File: config.mk
export PLATFORM = asap7
export DESIGN_NAME = actuated_traffic_light_controller
export DESIGN_NICKNAME = d
export VERILOG_FILES = /design/src/rtl/actuated_traffic_light_controller_pkg.sv /design/src/rtl/actuated_traffic_light_controller_sat_timer.sv /design/src/rtl/actuated_traffic_light_controller.sv
export SDC_FILE = /design/constraint.sdc
export NUM_CORES = 1
export LEC_CHECK = 0
export ABC_AREA = 0
export BUFFER_PORTS_ARGS = -buffer_cell BUFx2_ASAP7_75t_R
export CORE_MARGIN = 2.5
export CORE_UTILIZATION = 44
export CORNER = WC
export DETAILED_ROUTE_END_ITERATION = 6
export SYNTH_ARGS = -nofsm -noshare
export SYNTH_HDL_FRONTEND = slang
export SYNTH_HIERARCHICAL = 1
export SYNTH_MINIMUM_KEEP_SIZE = 0
export SYNTH_SLANG_ARGS = --single-unit
File: constraint.sdc
# times in ps, capacitances in fF
create_clock -name clk -period 540 [get_ports clk]
set_input_delay 81 -clock clk [delete_from_list [all_inputs] [get_ports clk]]
set_output_delay 81 -clock clk [all_outputs]
set_load 10 [all_outputs]
File: src/rtl/actuated_traffic_light_controller_pkg.sv
// Shared definitions for the actuated traffic light controller: state codes,
// lamp patterns and the lamp decode helper.
package actuated_traffic_light_controller_pkg;

    typedef enum logic [2:0] {
        ST_NS_G  = 3'd0,
        ST_NS_Y  = 3'd1,
        ST_AR1   = 3'd2,
        ST_EW_G  = 3'd3,
        ST_EW_Y  = 3'd4,
        ST_AR2   = 3'd5,
        ST_FLASH = 3'd6
    } tlc_state_t;

    // Per-road lamp pattern, ordered {red, yellow, green}
    localparam logic [2:0] LAMP_OFF    = 3'b000;
    localparam logic [2:0] LAMP_RED    = 3'b100;
    localparam logic [2:0] LAMP_YELLOW = 3'b010;
    localparam logic [2:0] LAMP_GREEN  = 3'b001;

    // Returns {ns[2:0], ew[2:0]}; unknown codes decode to all-red as the safe pattern
    function automatic logic [5:0] lamp_decode(input logic [2:0] st, input logic flash_dark);
        logic [5:0] lamps;
        case (st)
            3'd0:    lamps = {LAMP_GREEN, LAMP_RED};
            3'd1:    lamps = {LAMP_YELLOW, LAMP_RED};
            3'd2:    lamps = {LAMP_RED, LAMP_RED};
            3'd3:    lamps = {LAMP_RED, LAMP_GREEN};
            3'd4:    lamps = {LAMP_RED, LAMP_YELLOW};
            3'd5:    lamps = {LAMP_RED, LAMP_RED};
            3'd6: begin
                if (flash_dark) begin
                    lamps = {LAMP_OFF, LAMP_OFF};
                end else begin
                    lamps = {LAMP_YELLOW, LAMP_RED};
                end
            end
            default: lamps = {LAMP_RED, LAMP_RED};
        endcase
        return lamps;
    endfunction

endpackage

File: src/rtl/actuated_traffic_light_controller_sat_timer.sv
// Saturating up-counter: clr wins over en, and the count sticks at all-ones.
module actuated_traffic_light_controller_sat_timer #(
    parameter int CWIDTH = 16
) (
    input  logic              clk,
    input  logic              rst,
    input  logic              clr,
    input  logic              en,
    output logic [CWIDTH-1:0] count
);

    // Count register with synchronous reset, clear and saturation
    always_ff @(posedge clk) begin
        if (rst) begin
            count <= '0;
        end else if (clr) begin
            count <= '0;
        end else if (en && (count != '1)) begin
            count <= count + CWIDTH'(1);
        end else begin
            count <= count;
        end
    end

endmodule

File: src/rtl/actuated_traffic_light_controller.sv
// Sensor-actuated two-road intersection controller: NS rests on green, EW green
// is demand-driven and gap-extended up to a cap, with all-red clearance and flash mode.
module actuated_traffic_light_controller
    import actuated_traffic_light_controller_pkg::*;
#(
    parameter int CWIDTH      = 16,
    parameter int MIN_GREEN   = 3000,
    parameter int MAX_GREEN   = 9000,
    parameter int EXT_TIME    = 500,
    parameter int YELLOW_TIME = 500,
    parameter int ALLRED_TIME = 100,
    parameter int FLASH_HALF  = 1000
) (
    input  logic       clk,
    input  logic       rst,
    input  logic       sensor,
    input  logic       flash,
    output logic       NS_Red,
    output logic       NS_Yellow,
    output logic       NS_Green,
    output logic       EW_Red,
    output logic       EW_Yellow,
    output logic       EW_Green,
    output logic [2:0] phase,
    output logic       req_pending
);

    localparam logic [CWIDTH-1:0] MIN_GREEN_M1   = CWIDTH'(MIN_GREEN - 1);
    localparam logic [CWIDTH-1:0] MAX_GREEN_M1   = CWIDTH'(MAX_GREEN - 1);
    localparam logic [CWIDTH-1:0] EXT_TIME_M1    = CWIDTH'(EXT_TIME - 1);
    localparam logic [CWIDTH-1:0] YELLOW_TIME_M1 = CWIDTH'(YELLOW_TIME - 1);
    localparam logic [CWIDTH-1:0] ALLRED_TIME_M1 = CWIDTH'(ALLRED_TIME - 1);
    localparam logic [CWIDTH-1:0] FLASH_HALF_M1  = CWIDTH'(FLASH_HALF - 1);

    // Plain vector so an out-of-range code is representable and recoverable
    logic [2:0]        state_r;
    tlc_state_t        next_state_s;
    logic              req_r;
    logic              flash_dark_r;
    logic [CWIDTH-1:0] flash_cnt_r;
    logic [CWIDTH-1:0] cnt_s;
    logic [CWIDTH-1:0] gap_s;
    logic              state_change_s;
    logic              ew_g_entry_s;
    logic              gap_clr_s;
    logic [5:0]        lamps_s;

    assign state_change_s = (next_state_s != state_r);
    assign ew_g_entry_s   = (next_state_s == ST_EW_G) && (state_r != ST_EW_G);
    assign gap_clr_s      = ew_g_entry_s || ((state_r == ST_EW_G) && sensor);

    actuated_traffic_light_controller_sat_timer #(.CWIDTH(CWIDTH)) u_phase_timer (
        .clk   (clk),
        .rst   (rst),
        .clr   (state_change_s),
        .en    (1'b1),
        .count (cnt_s)
    );

    actuated_traffic_light_controller_sat_timer #(.CWIDTH(CWIDTH)) u_gap_timer (
        .clk   (clk),
        .rst   (rst),
        .clr   (gap_clr_s),
        .en    (state_r == ST_EW_G),
        .count (gap_s)
    );

    // Next-state selection; flash overrides every normal transition
    always_comb begin
        next_state_s = ST_NS_G;
        if (flash) begin
            next_state_s = ST_FLASH;
        end else begin
            case (state_r)
                ST_NS_G: begin
                    if (req_r && (cnt_s >= MIN_GREEN_M1)) next_state_s = ST_NS_Y;
                    else                                  next_state_s = ST_NS_G;
                end
                ST_NS_Y: begin
                    if (cnt_s == YELLOW_TIME_M1) next_state_s = ST_AR1;
                    else                         next_state_s = ST_NS_Y;
                end
                ST_AR1: begin
                    if (cnt_s == ALLRED_TIME_M1) next_state_s = ST_EW_G;
                    else                         next_state_s = ST_AR1;
                end
                ST_EW_G: begin
                    if (((cnt_s >= MIN_GREEN_M1) && (gap_s >= EXT_TIME_M1)) ||
                        (cnt_s >= MAX_GREEN_M1)) next_state_s = ST_EW_Y;
                    else                         next_state_s = ST_EW_G;
                end
                ST_EW_Y: begin
                    if (cnt_s == YELLOW_TIME_M1) next_state_s = ST_AR2;
                    else                         next_state_s = ST_EW_Y;
                end
                ST_AR2: begin
                    if (cnt_s == ALLRED_TIME_M1) next_state_s = ST_NS_G;
                    else                         next_state_s = ST_AR2;
                end
                ST_FLASH: next_state_s = ST_AR2;
                default:  next_state_s = ST_NS_G;
            endcase
        end
    end

    // State register, EW demand latch and flash blink toggle
    always_ff @(posedge clk) begin
        if (rst) begin
            state_r      <= ST_NS_G;
            req_r        <= 1'b0;
            flash_dark_r <= 1'b0;
            flash_cnt_r  <= '0;
        end else begin
            state_r <= next_state_s;
            // Entry to EW green consumes the demand, even if the sensor is still high
            if (ew_g_entry_s) begin
                req_r <= 1'b0;
            end else if (sensor && (state_r != ST_EW_G)) begin
                req_r <= 1'b1;
            end else begin
                req_r <= req_r;
            end
            if ((next_state_s == ST_FLASH) && (state_r != ST_FLASH)) begin
                flash_dark_r <= 1'b0;
                flash_cnt_r  <= '0;
            end else if (state_r == ST_FLASH) begin
                if (flash_cnt_r == FLASH_HALF_M1) begin
                    flash_cnt_r  <= '0;
                    flash_dark_r <= ~flash_dark_r;
                end else begin
                    flash_cnt_r  <= flash_cnt_r + CWIDTH'(1);
                    flash_dark_r <= flash_dark_r;
                end
            end else begin
                flash_dark_r <= flash_dark_r;
                flash_cnt_r  <= flash_cnt_r;
            end
        end
    end

    assign lamps_s = lamp_decode(state_r, flash_dark_r);
    assign {NS_Red, NS_Yellow, NS_Green, EW_Red, EW_Yellow, EW_Green} = lamps_s;
    assign phase       = state_r;
    assign req_pending = req_r;

endmodule
==> run_results.csv, run 1 <==
group,metric,value,unit
placed_design,dpl_cell_area,55.4,um2
critical_path,crit_path_end_kind,"flip-flop",
final_layout,fill_cells,563,
route,drt-total-wl,867,um
floorplan,die_area,237,um2
floorplan,ios,14,
critical_path,cp_cell_sequence,"INVx2 -> OR4x1 -> AO21x1 -> OA33x2 -> OA211x2 -> OR3x1 -> OR4x1 -> OR2x2 -> OR4x1 -> NAND2x1",
sta,slew_violations,0,
cts,htreeDepth,2,
power_and_ir_drop,power_frac_clock,0.285,
global_routing,grt_pass1_wl,1.42,mm
sta,finalClockSkew,11.5,ps
cts,cts.path.max_buffers,2,
final_layout,area_delta_synth_final,19.2,%
global_routing,grt_start_max_net_pins,17,
cts,cts_tree,"built",
status,violations,"negative setup slack",
synthesis,synth_seq_cells,53,
global_routing,grt_pass1_vias,3136,
final_layout,fin_nets,473,
power_and_ir_drop,p_switching,0.0430,mW
synthesis,synth_top_area_share,0.325,
critical_path,worst_path_max_delay_cell,"DFFHQNx1",
synthesis,ys_warn_count,34,
cts,path_clk_slew,77,ps
power_and_ir_drop,seq_power_share,0.583,
sta,post-route-worst-setup-slack,-51.5,ps
final_layout,multiInputGateArea,28.9,um2
synthesis,ys_types,40,
floorplan,num_rows,37,
placed_design,place_hpwl,684,um
critical_path,cpMostUsedCell,"OR4x1",
sta,maxSlewHeadroom,0.632,
route,first_pass_iters,2,
synthesis,ys_async_sr_fraction,0,
floorplan,die_w,15.4,um
critical_path,crit_required,610,ps
critical_path,cp.arrival,662,ps
cts,holdBufCountCts,0,
placed_design,dp_slack,-33.0,ps
critical_path,cp_top_family,"simple AND/OR/NAND/NOR gates",
sta,rsz0062_at_grt,"true",
floorplan,dieHeight,15.4,um
final_layout,stdcell_area,56.7,um2
placed_design,io_buffer_count,13,
power_and_ir_drop,switching_share,0.271,
final_layout,drive_gt1_frac,0.426,
global_routing,grt_overflow,0,
sta,setup_viol,31,
critical_path,timing_worst_setup_path_type,"reg2reg",
route,post_drt_wl_per_cell,1.59,um
floorplan,start_util,0.462,
power_and_ir_drop,p_per_area,2790,nW/um2
critical_path,max_stage_delay,100,ps
final_layout,mostFrequentLayoutCell,"BUFx2",
critical_path,worstSetupStartpointType,"flip-flop",
synthesis,syn_inst,381,
synthesis,yosysTopAreaCell,"DFFHQNx1",
power_and_ir_drop,p_leak,808,nW
power_and_ir_drop,pwr-share-comb,0.132,
final_layout,most-common-layout-cells,"BUFx2, DFFHQNx1, INVx1",
synthesis,synth_ff_type,"DFFHQNx1",
sta,hold_viol_final,0,
final_layout,seqCellArea,15.5,um2
power_and_ir_drop,ir_drop,1.31,mV
cts,cts_buffers,5,
power_and_ir_drop,internal_power,0.115,mW
final_layout,fin_cells,544,
cts,insertion_delay,91,ps
critical_path,crit_fanout,4,
sta,worst_slew_pin_slew,118,ps
route,viasPerCell,6.45,
hold_path,hold_class,"in2reg",
sta,layout_min_cycle_time,591,ps
critical_path,critPathBufInv,1,
synthesis,synth_area_leaders,"DFFHQNx1, AND3x1, AND2x2",
route,detail-route-antenna-nets,0,
final_layout,diodes,0,
route,dr_total_vias,3511,
route,first_iter_violations,60,
placed_design,dp_cells,533,
route,drc_errors,0,
sta,period_share,1.10,
synthesis,yosysSeqAreaShare,0.325,
floorplan,core,103,um2
placed_design,routabilityCongestion,0.526,
status,status,"complete, but fails checks",
synthesis,syn-mean-instance-area,0.125,um2
sta,clock.fmax,1690,MHz
power_and_ir_drop,p_total,0.158,mW
cts,cts_sinks,53,
cts,cts_root_buf,"BUFx2",
flow_run,max_cap_viol_count,0,
synthesis,synth_area,47.6,um2
global_routing,grt_usage,0.0430,
==> power by group through the flow <==
stage / Clock (mW) / Sequential, mW / Combinational [mW]
4_1_cts: 0.0461 / 0.0924 / 0.0201
2_1_floorplan: 0 / 0.0961 / 0.0153
3_3_place_gp: 0 / 0.0961 / 0.0200
5_1_grt: 0.0489 / 0.0925 / 0.0217
3_5_place_dp: 0 / 0.0961 / 0.0200
6_report: 0.0451 / 0.0923 / 0.0209
==> cells in the mapped netlist, types with 8 or more instances <==
library cell,count
NAND2x1,17
OA21x2,8
DFFHQNx1,53
AND3x1,30
OR3x1,22
OR2x2,16
XNOR2x1,10
OR4x1,15
OA211x2,11
AND2x2,27
NOR2x1,17
OAI21x1,18
INVx1,52
==> path summary, 6_finish.rpt <==
| kind | to | from | cells after the start | slack (ps) |
|---|---|---|---|---|
| max reg2reg | u_phase_timer/count[14] | u_phase_timer/count[13] | 10 | -51 |
| min | phase[0] | rst | 2 | 18 |
| max | u_phase_timer/count[14] | u_phase_timer/count[13] | 10 | -51 |
| min reg2reg | flash_cnt_r[2] | flash_cnt_r[2] | 2 | 95 |
==> routing by layer <==
layer | global-route usage | wire (um)
M2 | 0.106 | 401
M3 | 0.0809 | 408
M4 | 0.0118 | 44
M5 | 0.00905 | 13
M6 | 0 | 0
M7 | 0 | 0
==> sequential cells by signal, indices dropped and copies added, names as in the netlist <==
signal / flops
flash_cnt_r: 16
flash_dark_r: 1
phase: 3
req_pending: 1
u_gap_timer/count: 16
u_phase_timer/count: 16
==> final cells by class <==
cell class / count / area share
flip-flops and latches: 53 / 0.272
clock inverters: 2 / 0.00257
tie cells: 7 / 0.00540
well taps: 74 / 0.0380
clock buffers: 6 / 0.0100
multi-input cells: 260 / 0.510
inverters: 54 / 0.0434
repair buffers: 88 / 0.118
==> worst reg2reg max path: stages, from the launching register on <==
cell and delay (ps):
DFFHQNx1 100, INVx2 17, OR4x1 60, AO21x1 39
OA33x2 72, OA211x2 52, OR3x1 43, OR4x1 74
OR2x2 45, OR4x1 55, NAND2x1 18
==> repair_timing <==
| action | CTS | global route |
|---|---|---|
| setup buffers | 1 | 1 |
| gates resized for setup | 0 | 13 |
| setup endpoints to repair | 31 | 34 |
| pin swaps | 3 | 6 |
| gates cloned | 0 | 1 |
| endpoints found under the hold margin | 0 | 0 |
==> metrics by stage <==
| step | hold WS (ps) | utilization | setup TNS, ps |
|---|---|---|---|
| finish | 18.5 | 0.551 | -920 |
| global route | 9.96 | 0.551 | -1464 |
| CTS | 13.2 | 0.545 | -871 |
| detailed placement | 96.4 | 0.537 | -468 |
| global placement | 96.4 | 0.537 | -415 |
| floorplan | 76.2 | - | -686 |
==> logic make-up after synthesis <==
kind of cell,after synthesis,share of synthesized area
flops,53,0.325
other cells,1,0.000919
buf+inv,67,0.0785
simple gates,182,0.371
compound gates,60,0.161
xor+xnor,18,0.0637
(Power assumes the default switching activity.)
==> run 2, diff against run 1 <==
--- a/config.mk
+++ b/config.mk
@@ -11,6 +11,7 @@
 export CORE_UTILIZATION = 44
 export CORNER = WC
 export DETAILED_ROUTE_END_ITERATION = 6
+export PLACE_DENSITY_LB_ADDON = 0.05
 export SYNTH_ARGS = -nofsm -noshare
 export SYNTH_HDL_FRONTEND = slang
 export SYNTH_HIERARCHICAL = 1
==> constraint.sdc (replaced) <==
# times in ps, capacitances in fF
create_clock -name clk -period 760 [get_ports clk]
set_input_delay 114 -clock clk [delete_from_list [all_inputs] [get_ports clk]]
set_output_delay 114 -clock clk [all_outputs]
set_load 10 [all_outputs]
==> run 2 against run 1 <==
The flow now finishes without violations. First-iteration DRC count fell by 17%. Cell count down 13%. Critical path depth unchanged. Non-clock buffer count shrank 69. Clock-buffer cell count grew 1. Utilization is 5.9 points lower. Worst setup slack improved by 150 ps. Combinational power fell by 38%. Worst hold slack better by 28 ps. Register-to-register slack improved by 150 ps. Sequential power fell by 29%. Global-route usage down 0.15 points. Critical path type unchanged. Highest routed layer unchanged.
==> run_results.csv, run 2 (synthesized netlist as in run 1, its figures left out) <==
group,metric,value,unit
critical_path,critPathBufInv,2,
route,viasPerCell,6.64,
final_layout,area_delta_synth_final,6.50,%
sta,layout_min_cycle_time,662,ps
global_routing,grt_pass1_vias,2889,
placed_design,dp_cells,467,
power_and_ir_drop,p_per_area,2130,nW/um2
critical_path,timing_worst_setup_path_type,"reg2reg",
placed_design,dp_slack,105,ps
final_layout,drive_gt1_frac,0.307,
critical_path,max_stage_delay,115,ps
floorplan,start_util,0.462,
sta,hold_viol_final,0,
final_layout,fill_cells,541,
sta,setup_viol,0,
sta,period_share,0.872,
route,first_iter_violations,50,
sta,rsz0062_at_grt,"false",
sta,clock.fmax,1510,MHz
cts,cts-resized-gates,0,
cts,cts_root_buf,"BUFx2",
floorplan,die_area,237,um2
route,post_drt_wl_per_cell,1.71,um
final_layout,most-common-layout-cells,"DFFHQNx1, INVx1, AND3x1",
cts,path_clk_slew,73,ps
route,drt-total-wl,814,um
route,detail-route-antenna-nets,0,
placed_design,io_buffer_count,13,
flow_run,max_cap_viol_count,0,
cts,cts_tree,"built",
critical_path,cp_top_family,"simple AND/OR/NAND/NOR gates",
placed_design,place_hpwl,615,um
critical_path,crit_fanout,12,
critical_path,cp_cell_sequence,"INVx1 -> OR4x1 -> AO21x1 -> OA33x2 -> OA211x2 -> OR3x1 -> OR4x1 -> NOR2x1 -> BUFx2 -> AND3x1",
route,drc_errors,0,
cts,htreeDepth,2,
critical_path,crit_path_end_kind,"flip-flop",
global_routing,grt_usage,0.0415,
cts,cts_sinks,53,
critical_path,crit_required,832,ps
route,first_pass_iters,3,
floorplan,num_rows,37,
final_layout,stdcell_area,50.7,um2
power_and_ir_drop,ir_drop,1.08,mV
power_and_ir_drop,pwr-share-comb,0.119,
status,status,"completed",
final_layout,fin_cells,475,
cts,cts_buffers,5,
power_and_ir_drop,p_switching,0.0293,mW
final_layout,finish.utilization,0.492,
cts,cts.path.max_buffers,2,
final_layout,mostFrequentLayoutCell,"DFFHQNx1",
placed_design,dpl_cell_area,50.0,um2
power_and_ir_drop,seq_power_share,0.609,
sta,worst_slew_pin_slew,152,ps
floorplan,core,103,um2
floorplan,ios,14,
global_routing,grt_pass1_wl,1.34,mm
critical_path,cp.arrival,735,ps
power_and_ir_drop,switching_share,0.272,
final_layout,diodes,0,
final_layout,multiInputGateArea,28.3,um2
floorplan,dieHeight,15.4,um
cts,insertion_delay,93,ps
critical_path,worstSetupStartpointType,"flip-flop",
hold_path,hold_class,"in2reg",
critical_path,worst_path_max_delay_cell,"DFFHQNx1",
cts,holdBufCountCts,0,
power_and_ir_drop,p_leak,659,nW
route,dr_total_vias,3156,
global_routing,grt_start_max_net_pins,16,
final_layout,fin_nets,404,
placed_design,routabilityCongestion,0.535,
sta,finalClockSkew,10.0,ps
final_layout,reg.largest.list,"flash_cnt_r: 16 flops, u_gap_timer/count: 16 flops, u_phase_timer/count: 16 flops",
cts,postCtsSetupRepairBufs,0,
critical_path,cpMostUsedCell,"OR4x1",
power_and_ir_drop,power_frac_clock,0.272,
sta,post-route-worst-setup-slack,97.7,ps
sta,slew_violations,0,
sta,maxSlewHeadroom,0.524,
power_and_ir_drop,internal_power,0.0779,mW
global_routing,grt_overflow,0,
floorplan,die_w,15.4,um
final_layout,seqCellArea,15.5,um2
sta,finalSetupTns,0,ps
[run 2: power groups by stage]
| stage | sequential [mW] | combinational [mW] | clock (mW) |
|---|---|---|---|
| after floorplan | 0.0683 | 0.0109 | 0 |
| after global placement | 0.0684 | 0.0130 | 0 |
| after detailed placement | 0.0683 | 0.0130 | 0 |
| after CTS | 0.0657 | 0.0130 | 0.0303 |
| after global routing | 0.0658 | 0.0135 | 0.0324 |
| final | 0.0656 | 0.0129 | 0.0293 |
[run 2: final cells by class]
cell class,instances,share of cell area
Clock buffer,7,0.0109
Clock inverter,1,0.00144
Inverter,54,0.0472
Multi-Input combinational cell,260,0.559
Sequential cell,53,0.305
Tap cell,74,0.0426
Tie cell,7,0.00604
Timing Repair Buffer,19,0.0273
[run 2: routing by layer]
metal | routed length (um) | GRT usage | vias up
M1 | - | - | 1331
M2 | 402 | 0.105 | 1719
M3 | 355 | 0.0723 | 96
M4 | 45 | 0.0162 | 10
M5 | 11 | 0.00938 | 0
M6 | 0 | 0 | 0
M7 | 0 | 0 | -
[run 2: worst paths after layout]
| path | start | endpoint | slack, ps | cells after the start |
|---|---|---|---|---|
| worst max-delay path | u_phase_timer/count[12] | u_phase_timer/count[11] | 98 | 10 |
| worst min-delay path | rst | phase[0] | 47 | 2 |
| worst max register to register | u_phase_timer/count[12] | u_phase_timer/count[11] | 98 | 10 |
| worst min register to register | u_phase_timer/count[15] | u_phase_timer/count[15] | 92 | 1 |
[run 2: per-stage QoR]
stage / hold WS (ps) / power [mW]
global placement: 95.1 / 0.0814
finish: 46.7 / 0.108
global route: 34.6 / 0.112
CTS: 41.6 / 0.109
floorplan: 87.1 / 0.0792
detailed placement: 93.1 / 0.0813
==> run 3, diff against run 2 <==
--- a/config.mk
+++ b/config.mk
@@ -14,6 +14,4 @@
 export PLACE_DENSITY_LB_ADDON = 0.05
 export SYNTH_ARGS = -nofsm -noshare
 export SYNTH_HDL_FRONTEND = slang
-export SYNTH_HIERARCHICAL = 1
-export SYNTH_MINIMUM_KEEP_SIZE = 0
 export SYNTH_SLANG_ARGS = --single-unit
==> run 3 against run 2 <==
Critical path depth shrank 4. Sequential power is 1% higher. Sequential share of layout area is 1.9 points higher. Flip-flop and latch count unchanged. Highest routed layer unchanged. Critical endpoint is now u_gap_timer.count[14]. Via count decreased by 3.3%. Total power down 0.38%. Routed wire length grew 5.2%. Area after synthesis decreased by 3.8%. Global-route usage rose by 0.40 points.
==> run_results.csv, run 3 <==
group,metric,value,unit
cts,cts_tree,"built",
cts,htreeDepth,2,
hold_path,hold_class,"in2reg",
final_layout,fill_cells,543,
critical_path,reg2regPathDepth,6,
power_and_ir_drop,power_frac_clock,0.268,
critical_path,crit_fanout,17,
floorplan,dieHeight,15.2,um
flow_run,max_cap_viol_count,0,
route,post_drt_wl_per_cell,2.03,um
placed_design,routabilityCongestion,0.546,
final_layout,fin_nets,350,
route,dr_wl_m3,428,um
placed_design,dp_cells,413,
cts,path_clk_slew,71,ps
floorplan,core,101,um2
route,dr_wl_m4,46,um
power_and_ir_drop,ir_drop,0.715,mV
synthesis,synth_area,45.8,um2
route,detail-route-antenna-nets,0,
sta,hold_ws,44.3,ps
cts,cts-resized-gates,0,
critical_path,timing_worst_setup_path_type,"reg2reg",
route,first_pass_iters,2,
synthesis,yosysSeqAreaShare,0.338,
route,viasPerCell,7.25,
synthesis,syn-mean-instance-area,0.131,um2
route,wl_m2,366,um
critical_path,ff2ff_setup_slack,158,ps
placed_design,place_hpwl,630,um
final_layout,area_delta_synth_final,4.27,%
cts,cts_root_buf,"BUFx2",
synthesis,synth_area_leaders,"DFFHQNx1, AND3x1, NAND2x1",
final_layout,drive_gt1_frac,0.271,
power_and_ir_drop,p_leak,587,nW
critical_path,crit_required,835,ps
power_and_ir_drop,p_switching,0.0295,mW
route,drt-total-wl,856,um
power_and_ir_drop,seq_power_share,0.618,
cts,cts_sinks,53,
synthesis,synth_commonest_cells,"DFFHQNx1, AND3x1, NAND2x1, AND4x1, INVx1",
floorplan,ios,14,
cts,insertion_delay,89,ps
cts,cts.path.max_buffers,2,
sta,clock.fmax,1660,MHz
global_routing,grt_overflow,0,
global_routing,grt_usage,0.0455,
synthesis,synth_nets,353,
final_layout,fin_cells,421,
floorplan,die_area,231,um2
sta,finalClockSkew,9.25,ps
global_routing,grt_pass1_vias,2856,
critical_path,crit_path_end_kind,"flip-flop",
final_layout,seqCellArea,15.5,um2
final_layout,stdcell_area,47.7,um2
sta,slew_violations,0,
synthesis,syn_inst,349,
sta,finalSetupTns,0,ps
sta,layout_min_cycle_time,602,ps
power_and_ir_drop,p_per_area,2250,nW/um2
floorplan,start_util,0.451,
final_layout,reg.largest.list,"flash_cnt_r: 16 flops, u_gap_timer.count: 16 flops, u_phase_timer.count: 16 flops",
placed_design,io_buffer_count,13,
cts,holdBufCountCts,0,
synthesis,synth_ff_type,"DFFHQNx1",
sta,hold_viol_final,0,
hold_path,hold_depth,2,
synthesis,ys_warn_count,1,
final_layout,mostFrequentLayoutCell,"DFFHQNx1",
synthesis,synth_seq_cells,53,
sta,maxSlewHeadroom,0.361,
final_layout,most-common-layout-cells,"DFFHQNx1, AND3x1, NAND2x1",
critical_path,cp.arrival,677,ps
route,drc_errors,0,
final_layout,diodes,0,
floorplan,num_rows,37,
status,status,"completed",
synthesis,yosysTopAreaCell,"DFFHQNx1",
final_layout,multiInputGateArea,27.6,um2
power_and_ir_drop,pwr-share-comb,0.114,
route,dr_total_vias,3052,
sta,setup_viol,0,
synthesis,ys_async_sr_fraction,0,
global_routing,grt_pass1_wl,1.40,mm
power_and_ir_drop,internal_power,0.0774,mW
cts,cts_buffers,5,
power_and_ir_drop,switching_share,0.274,
synthesis,ys_types,34,
placed_design,dpl_cell_area,47.1,um2
sta,rsz0062_at_grt,"false",
synthesis,yosysMostFrequentCell,"DFFHQNx1",
synthesis,synth_top_area_share,0.338,
global_routing,grt_start_max_net_pins,18,
cts,postCtsSetupRepairBufs,0,
sta,worst_slew_pin_slew,204,ps
floorplan,die_w,15.2,um
critical_path,worstSetupStartpointType,"flip-flop",
sta,period_share,0.792,
power_and_ir_drop,p_total,0.107,mW
route,first_iter_violations,71,
run 3: cell count changes after synthesis, sizes merged, moves of 7 or more:
cell | before | now
BUF | 13 | 23
INV | 54 | 20
OR5 | 7 | 15
AND2 | 31 | 9
NAND2 | 17 | 29
OAI21 | 18 | 11
AND4 | 9 | 26
run 3: layer usage:
layer	global-route usage	vias to the layer above	part of all wire
M1	-	1261	-
M2	0.103	1675	0.43
M3	0.0920	100	0.50
M4	0.0141	16	0.054
M5	0.0115	0	0.018
M6	0	0	0
M7	0	-	0
run 3: kinds of logic after synthesis:
group,count (synthesis),synth area share
simple gates,182,0.390
flops,53,0.338
compound gates,50,0.139
buf+inv,43,0.0589
xor+xnor,21,0.0739
run 3: through the flow:
| step | utilization | setup slack (ps) |
|---|---|---|
| floorplan | - | 194 |
| global placement | 0.464 | 173 |
| detailed placement | 0.464 | 163 |
| CTS | 0.471 | 154 |
| global route | 0.471 | 126 |
| finish | 0.471 | 158 |
run 3: critical path, cell delays in order, from the launching register on:
cell and delay (ps):
DFFHQNx1 177, INVx2 50, OR5x1 90, OR4x2 90, OR5x1 85, XOR2x2 55
AND3x2 40
run 3: path summary, 6_finish.rpt:
path                    from               endpoint
max reg2reg         phase[2]  u_gap_timer.count[14]
max                 phase[2]  u_gap_timer.count[14]
min reg2reg  flash_cnt_r[12]        flash_cnt_r[12]
min                      rst               phase[2]
run 3: layout make-up:
cell class	instances	share of cell area
multi-input cells	253	0.579
flip-flops and latches	53	0.324
well taps	74	0.0452
repair buffers	13	0.0199
inverters	20	0.0192
clock buffers	7	0.0116
clock inverters	1	0.00153
run 3: power groups by stage:
stage                     clock, mW  combinational [mW]  sequential [mW]
after floorplan                   0              0.0116           0.0683
after global placement            0              0.0124           0.0691
after detailed placement          0              0.0124           0.0691
after CTS                    0.0295              0.0125           0.0664
after global routing         0.0316              0.0129           0.0666
final                        0.0288              0.0123           0.0664
